## config.mk

```make
export PLATFORM = ihp-sg13g2
export DESIGN_NAME = multi_switch_debouncer_flat
export DESIGN_NICKNAME = d
export VERILOG_FILES = /design/src/rtl/multi_switch_debouncer_if.sv /design/src/rtl/multi_switch_debouncer.sv /design/src/flat_wrapper.sv
export SDC_FILE = /design/constraint.sdc
export NUM_CORES = 1
export LEC_CHECK = 0
export BUFFER_PORTS_ARGS = -buffer_cell sg13g2_buf_2
export CAP_MARGIN = 20
export CORE_UTILIZATION = 45
export DETAILED_ROUTE_END_ITERATION = 6
export GPL_ROUTABILITY_DRIVEN = 1
export PLACE_DENSITY = 0.66
export REMOVE_ABC_BUFFERS = 1
export SLEW_MARGIN = 25
export SYNTH_ARGS = -nofsm -noshare
export SYNTH_HDL_FRONTEND = slang
export SYNTH_SLANG_ARGS = --single-unit
export TNS_END_PERCENT = 50
```

## constraint.sdc

```tcl
create_clock -name clk -period 1.4 [get_ports clk]
set_clock_uncertainty 0.15 [all_clocks]
set_input_delay 0 -clock clk [delete_from_list [all_inputs] [get_ports clk]]
set_output_delay 0 -clock clk [all_outputs]
set_load 0.005 [all_outputs]
```

## src/rtl/multi_switch_debouncer_if.sv

```systemverilog
// Switch-bank interface: raw switch inputs in, debounced levels and event strobes out.
// master drives the raw switches; slave is the debouncer side.
interface multi_switch_debouncer_if #(
   parameter int unsigned NUM_CH = 4
);
   logic [NUM_CH-1:0] sw_in;
   logic [NUM_CH-1:0] sw_out;
   logic [NUM_CH-1:0] sw_rise;
   logic [NUM_CH-1:0] sw_fall;
   logic [NUM_CH-1:0] sw_long;
   logic              any_change;

   modport master (
      output sw_in,
      input  sw_out, sw_rise, sw_fall, sw_long, any_change
   );

   modport slave (
      input  sw_in,
      output sw_out, sw_rise, sw_fall, sw_long, any_change
   );
endinterface

```

## src/rtl/multi_switch_debouncer.sv

```systemverilog
// N-channel switch debouncer: shared tick prescaler, per-channel synchronisers and debounce FSMs.
// Optional feature macro LONG_PRESS_EN adds a per-channel long-press strobe on sw_long.
module multi_switch_debouncer #(
   parameter int unsigned NUM_CH         = 4,
   parameter int unsigned TICK_DIV       = 50000,
   parameter int unsigned DEBOUNCE_TICKS = 20,
   parameter int unsigned LONG_TICKS     = 1000,
   parameter int unsigned SYNC_STAGES    = 2,
   parameter int unsigned ACTIVE_LOW     = 0
) (
   input logic                      clk,
   input logic                      rst,
   multi_switch_debouncer_if.slave  bus
);
   localparam int unsigned PRE_W  = (TICK_DIV > 1) ? $clog2(TICK_DIV) : 1;
   localparam int unsigned CNT_W  = $clog2(DEBOUNCE_TICKS + 1);
   localparam int unsigned HOLD_W = $clog2(LONG_TICKS + 1);

   typedef enum logic {ST_STABLE, ST_PENDING} state_e;

   logic [PRE_W-1:0]                   pre_q, pre_d;
   logic                               tick_c;
   logic [SYNC_STAGES-1:0][NUM_CH-1:0] sync_q, sync_d;
   logic [NUM_CH-1:0]                  s_c;
   state_e                             state_q [NUM_CH];
   state_e                             state_d [NUM_CH];
   logic [CNT_W-1:0]                   cnt_q [NUM_CH];
   logic [CNT_W-1:0]                   cnt_d [NUM_CH];
   logic [NUM_CH-1:0]                  out_q, out_d;
   logic [NUM_CH-1:0]                  rise_q, rise_d;
   logic [NUM_CH-1:0]                  fall_q, fall_d;
   logic                               any_q, any_d;

   // Shared prescaler; with TICK_DIV=1 the tick is permanently high.
   always_comb begin
      pre_d  = pre_q;
      tick_c = 1'b1;
      if (TICK_DIV > 1) begin
         tick_c = (pre_q == PRE_W'(TICK_DIV - 1));
         pre_d  = tick_c ? '0 : pre_q + PRE_W'(1);
      end
   end

   always_comb begin
      sync_d    = sync_q;
      sync_d[0] = (ACTIVE_LOW != 0) ? ~bus.sw_in : bus.sw_in;
      for (int unsigned st = 1; st < SYNC_STAGES; st++) begin
         sync_d[st] = sync_q[st-1];
      end
   end

   assign s_c = sync_q[SYNC_STAGES-1];

   // Per-channel debounce FSM; a commit is the only way sw_out can change.
   always_comb begin
      for (int unsigned i = 0; i < NUM_CH; i++) begin
         state_d[i] = state_q[i];
         cnt_d[i]   = cnt_q[i];
         out_d[i]   = out_q[i];
         rise_d[i]  = 1'b0;
         fall_d[i]  = 1'b0;
         case (state_q[i])
            ST_STABLE: begin
               if (s_c[i] != out_q[i]) begin
                  state_d[i] = ST_PENDING;
                  cnt_d[i]   = '0;
               end
            end
            ST_PENDING: begin
               if (s_c[i] == out_q[i]) begin
                  state_d[i] = ST_STABLE;
               end else if (tick_c) begin
                  if (cnt_q[i] == CNT_W'(DEBOUNCE_TICKS - 1)) begin
                     out_d[i]   = s_c[i];
                     rise_d[i]  = s_c[i];
                     fall_d[i]  = ~s_c[i];
                     state_d[i] = ST_STABLE;
                  end else begin
                     cnt_d[i] = cnt_q[i] + CNT_W'(1);
                  end
               end
            end
            default: state_d[i] = ST_STABLE;
         endcase
      end
      any_d = |(rise_d | fall_d);
   end

   always_ff @(posedge clk) begin
      if (rst) begin
         pre_q  <= '0;
         sync_q <= '0;
         out_q  <= '0;
         rise_q <= '0;
         fall_q <= '0;
         any_q  <= 1'b0;
         for (int unsigned i = 0; i < NUM_CH; i++) begin
            state_q[i] <= ST_STABLE;
            cnt_q[i]   <= '0;
         end
      end else begin
         pre_q  <= pre_d;
         sync_q <= sync_d;
         out_q  <= out_d;
         rise_q <= rise_d;
         fall_q <= fall_d;
         any_q  <= any_d;
         for (int unsigned i = 0; i < NUM_CH; i++) begin
            state_q[i] <= state_d[i];
            cnt_q[i]   <= cnt_d[i];
         end
      end
   end

   assign bus.sw_out     = out_q;
   assign bus.sw_rise    = rise_q;
   assign bus.sw_fall    = fall_q;
   assign bus.any_change = any_q;

`ifdef LONG_PRESS_EN
   logic [HOLD_W-1:0] hold_q [NUM_CH];
   logic [HOLD_W-1:0] hold_d [NUM_CH];
   logic [NUM_CH-1:0] long_q, long_d;

   // Hold counter saturates at LONG_TICKS so the strobe fires once per press.
   always_comb begin
      for (int unsigned i = 0; i < NUM_CH; i++) begin
         hold_d[i] = hold_q[i];
         long_d[i] = 1'b0;
         if (rise_d[i] || fall_d[i] || !out_q[i]) begin
            hold_d[i] = '0;
         end else if (tick_c && (hold_q[i] != HOLD_W'(LONG_TICKS))) begin
            hold_d[i] = hold_q[i] + HOLD_W'(1);
            long_d[i] = (hold_q[i] == HOLD_W'(LONG_TICKS - 1));
         end
      end
   end

   always_ff @(posedge clk) begin
      if (rst) begin
         long_q <= '0;
         for (int unsigned i = 0; i < NUM_CH; i++) begin
            hold_q[i] <= '0;
         end
      end else begin
         long_q <= long_d;
         for (int unsigned i = 0; i < NUM_CH; i++) begin
            hold_q[i] <= hold_d[i];
         end
      end
   end

   assign bus.sw_long = long_q;
`else
   assign bus.sw_long = '0;
`endif

endmodule

```

## src/flat_wrapper.sv

```systemverilog
// flat-port wrapper written by rule: the top's interface ports become plain ports
module multi_switch_debouncer_flat 
#(
   parameter int unsigned NUM_CH         = 4,
   parameter int unsigned TICK_DIV       = 50000,
   parameter int unsigned DEBOUNCE_TICKS = 20,
   parameter int unsigned LONG_TICKS     = 1000,
   parameter int unsigned SYNC_STAGES    = 2,
   parameter int unsigned ACTIVE_LOW     = 0
)
  (clk, rst, bus_sw_in, bus_sw_out, bus_sw_rise, bus_sw_fall, bus_sw_long, bus_any_change);
  multi_switch_debouncer_if #(.NUM_CH(NUM_CH)) bus_i ();
  input logic clk;
  input logic rst;
  input wire logic [$bits(bus_i.sw_in)-1:0] bus_sw_in;
  output wire logic [$bits(bus_i.sw_out)-1:0] bus_sw_out;
  output wire logic [$bits(bus_i.sw_rise)-1:0] bus_sw_rise;
  output wire logic [$bits(bus_i.sw_fall)-1:0] bus_sw_fall;
  output wire logic [$bits(bus_i.sw_long)-1:0] bus_sw_long;
  output wire logic [$bits(bus_i.any_change)-1:0] bus_any_change;
  assign bus_i.sw_in = bus_sw_in;
  assign bus_sw_out = bus_i.sw_out;
  assign bus_sw_rise = bus_i.sw_rise;
  assign bus_sw_fall = bus_i.sw_fall;
  assign bus_sw_long = bus_i.sw_long;
  assign bus_any_change = bus_i.any_change;
  multi_switch_debouncer #(.NUM_CH(NUM_CH), .TICK_DIV(TICK_DIV), .DEBOUNCE_TICKS(DEBOUNCE_TICKS), .LONG_TICKS(LONG_TICKS), .SYNC_STAGES(SYNC_STAGES), .ACTIVE_LOW(ACTIVE_LOW)) u_core (.clk(clk), .rst(rst), .bus(bus_i));
endmodule
```

==> load_flow_metrics.sql <==
INSERT INTO impl_metrics (metric_group, metric, value, unit) VALUES
('place', 'placement_cell_area', '6490', 'um2'),
('detailed_routing', 'postRouteAntennaNets', '0', ''),
('detailed_routing', 'route.final.wire_length', '9300', 'um'),
('worst_setup_path', 'critPathRequiredTime', '1.45', 'ns'),
('pwr', 'irDropWorstVdd', '4.82', 'mV'),
('logic_synthesis', 'yosysTopAreaCell', 'dfrbpq_1', ''),
('cts', 'clk-insertion-delay-late', '0.33', 'ns'),
('global_routing', 'grt_first_pass_wirelength', '15500', 'um'),
('layout', 'final_area', '7040', 'um2'),
('cts', 'cts.root.buffer_cell', 'buf_4', ''),
('worst_setup_path', 'cpLargestDelayFamily', 'simple AND/OR/NAND/NOR gates', ''),
('worst_setup_path', 'r2r_slack', '0.10', 'ns'),
('worst_setup_path', 'reg2regPathDepth', '6', ''),
('outcome', 'status', 'complete, but fails checks', ''),
('global_routing', 'grt_pass1_vias', '2693', ''),
('cts', 'clkSinkCount', '61', ''),
('layout', 'post_route_cells_drive_above_1_share', '12.9', '%'),
('layout', 'multiInputGateArea', '2570', 'um2'),
('layout', 'synthToLayoutAreaGrowth', '21.4', '%'),
('layout', 'seq_area', '3000', 'um2'),
('logic_synthesis', 'yosys.cell_count.top_type', 'dfrbpq_1', ''),
('floorplanning', 'boundaryPins', '23', ''),
('worst_setup_path', 'rr_startpoint', 'u_core.pre_q[6]$_SDFF_PP0_', ''),
('pwr', 'power.share.switching', '14.6', '%'),
('sta', 'drv_fanout', '1', ''),
('logic_synthesis', 'synth.cells.most_frequent', '61 x dfrbpq_1, 31 x nor2_1, 22 x nor2b_1', ''),
('floorplanning', 'die_h', '149', 'um'),
('outcome', 'violated_checks', 'fanout limit', ''),
('sta', 'relSlewSlack', '89.7', '%'),
('cts', 'tritoncts', 'built', ''),
('worst_setup_path', 'endpoint_kind', 'flop', ''),
('worst_setup_path', 'worst_path_largest_cell_delay', '0.21', 'ns'),
('global_routing', 'grt.overflow.total', '0', ''),
('layout', 'nNetsFinal', '471', ''),
('floorplanning', 'die-area', '22100', 'um2'),
('detailed_routing', 'average_wire_per_standard_cell', '20.0', 'um'),
('cts', 'numCtsBuffers', '17', ''),
('sta', 'maximum_achievable_frequency', '0.771', 'GHz'),
('place', 'portBuffers', '18', ''),
('logic_synthesis', 'syn-cell-area', '5800', 'um2'),
('sta', 'finalHoldViolCount', '0', ''),
('detailed_routing', 'via_per_inst', '5.67', ''),
('worst_setup_path', 'critical_path.n_buffers_inverters', '1', ''),
('hold_path', 'hold_path_depth', '3', ''),
('flow_run', 'max_cap_viol_count', '0', ''),
('detailed_routing', 'detail_route.first_pass.iterations', '4', ''),
('detailed_routing', 'drt_first_iter_violations', '143', ''),
('sta', 'final_max_slew_viol_count', '0', ''),
('hold_path', 'min_from', 'bus_sw_in[2]', ''),
('logic_synthesis', 'number_of_synthesized_register_bits', '61', ''),
('pwr', 'power.share.clock', '35.2', '%'),
('pwr', 'total_power', '3.85', 'mW'),
('logic_synthesis', 'largest_cells_by_area_after_synthesis', 'dfrbpq_1 52%, nor2_1 3.9%, nor2b_1 3.4%', ''),
('worst_setup_path', 'worstPathArrival', '1.35', 'ns'),
('logic_synthesis', 'yosys.cell_types.count', '34', ''),
('worst_setup_path', 'cp_cell_sequence', 'nor2b_2 -> and4_2 -> buf_2 -> nand4_1 -> mux2_1 -> a21oi_1', ''),
('global_routing', 'all_layer_global_routing_usage', '6.18', '%'),
('hold_path', 'hold_end', 'u_core.sync_d[6]$_SDFF_PP0_', ''),
('sta', 'final-setup-viol-count', '0', ''),
('floorplanning', 'core_region_area', '12400', 'um2'),
('worst_setup_path', 'critPathMaxFanout', '4', ''),
('pwr', 'power.static_leakage', '360', 'nW'),
('detailed_routing', 'number_of_design_rule_violations_left_after_detail_routing', '0', ''),
('layout', 'antennaDiodeCount', '0', ''),
('layout', 'final.fill_count', '694', ''),
('floorplanning', 'initial_core_util', '46.9', '%'),
('global_routing', 'largest_net_degree_at_the_start_of_global_routing', '17', ''),
('place', 'finalWeightedCongestion', '0.461', ''),
('worst_setup_path', 'timing.setup.critical_path_class', 'reg2reg', ''),
('sta', 'finalCritPeriodShare', '92.7', '%'),
('logic_synthesis', 'synth_sequential_area_ratio', '51.5', '%');
==> cell type report <==
| class | count | share of cell area (%) |
|---|---|---|
| multi-input cells | 251 | 36.5 |
| clock buffers | 17 | 5.57 |
| repair buffers | 57 | 7.48 |
| flip-flops and latches | 61 | 42.6 |
| clock inverters | 3 | 0.232 |
| inverters | 12 | 0.928 |
| tie cells | 65 | 6.70 |
==> power by group through the flow <==
| stage | Combinational, mW | Clock [mW] | Sequential [mW] |
|---|---|---|---|
| 3_3_place_gp | 0.0932 | 0 | 2.41 |
| 2_1_floorplan | 0.0547 | 0 | 2.41 |
| 4_1_cts | 0.102 | 1.39 | 2.39 |
| 5_1_grt | 0.121 | 1.48 | 2.39 |
| 3_5_place_dp | 0.0936 | 0 | 2.41 |
| 6_report | 0.106 | 1.36 | 2.39 |
==> layer usage <==
metal	up-vias	wire, um	GRT usage (%)
Metal3	30	4090	9.92
Metal5	-	0	0
Metal4	0	129	0
Metal2	1186	5080	15.4
Metal1	1426	-	-
==> metrics by stage <==
step	setup slack [ns]	setup TNS (ns)	hold slack (ns)	utilization, %	std cells
2_1_floorplan	0.0218	0	-0.0973	-	389
3_3_place_gp	0.0757	0	0.00295	52.5	438
3_5_place_dp	0.0313	0	0.00588	52.5	438
4_1_cts	0.0177	0	0.0222	56.4	463
5_1_grt	-0.000597	-0.000597	0.0280	56.9	466
6_report	0.103	0	0.0452	56.9	466
==> cell usage in the layout, fill, tap and decap left out, types with 6 or more instances in the layout <==
cell       n
tiehi     61
dfrbpq_1  56
nor2_1    30
buf_2     25
buf_1     24
nor2b_1   21
nand2_1   20
nand3_1   20
a21oi_1   19
o21ai_1   17
nand4_1   16
buf_8     16
inv_1     15
nand2b_1  14
nor4_1    14
xor2_1    12
and2_1    11
nand3b_1  11
xnor2_1    6
==> worst register-to-register path, delay by kind of cell, from the launching register on <==
| kind | cells | stage delay (ns) |
|---|---|---|
| compound gates | 1 | 0.07 |
| buf+inv | 1 | 0.11 |
| flops | 1 | 0.20 |
| mux | 1 | 0.16 |
| simple gates | 3 | 0.48 |
==> cells by family after synthesis <==
group                     after synthesis  synth area share (%)
xor gates and xnor gates               18                  4.51
other                                   2                 0.250
AOI/OAI and AO/OA                      44                  7.57
muxes                                   5                  1.56
and+or+nand+nor                       184                  30.5
buffers and inverters                  33                  4.10
DFF                                    61                  51.5
==> worst max path at each step <==
stage | startpoint | to | slack (ns) | cells after the start
final | u_core.pre_q[6]$_SDFF_PP0_ | u_core.cnt_q[2][4]$_SDFFE_PP0P_ | 0.10 | 6
after global routing | u_core.pre_q[3]$_SDFF_PP0_ | u_core.bus.sw_rise[0]$_SDFF_PP0_ | -0.0006 | 6
after CTS | u_core.pre_q[6]$_SDFF_PP0_ | u_core.bus.sw_rise[1]$_SDFF_PP0_ | 0.02 | 5
after detailed placement | u_core.pre_q[6]$_SDFF_PP0_ | u_core.bus.sw_rise[1]$_SDFF_PP0_ | 0.03 | 5
after global placement | u_core.pre_q[6]$_SDFF_PP0_ | u_core.bus.sw_rise[1]$_SDFF_PP0_ | 0.08 | 5
after floorplan | u_core.pre_q[0]$_SDFF_PP0_ | u_core.cnt_q[1][4]$_SDFFE_PP0P_ | 0.02 | 5
==> registers in the layout, indices dropped and copies added, names as in the netlist <==
| name | cells |
|---|---|
| u_core.cnt_q | 20 |
| u_core.pre_q | 16 |
| u_core.bus.sw_fall | 4 |
| u_core.bus.sw_out | 4 |
| u_core.bus.sw_rise | 4 |
| u_core.s_c | 4 |
| u_core.state_q | 4 |
| u_core.sync_d | 4 |
| u_core.bus.any_change | 1 |
==> timing repair <==
item	CTS	global route
hold endpoints to repair	27	0
setup endpoints to repair	0	38
gates resized for setup	0	13
setup buffers	0	3
hold buffers	5	0
(Power assumes the default switching activity.)
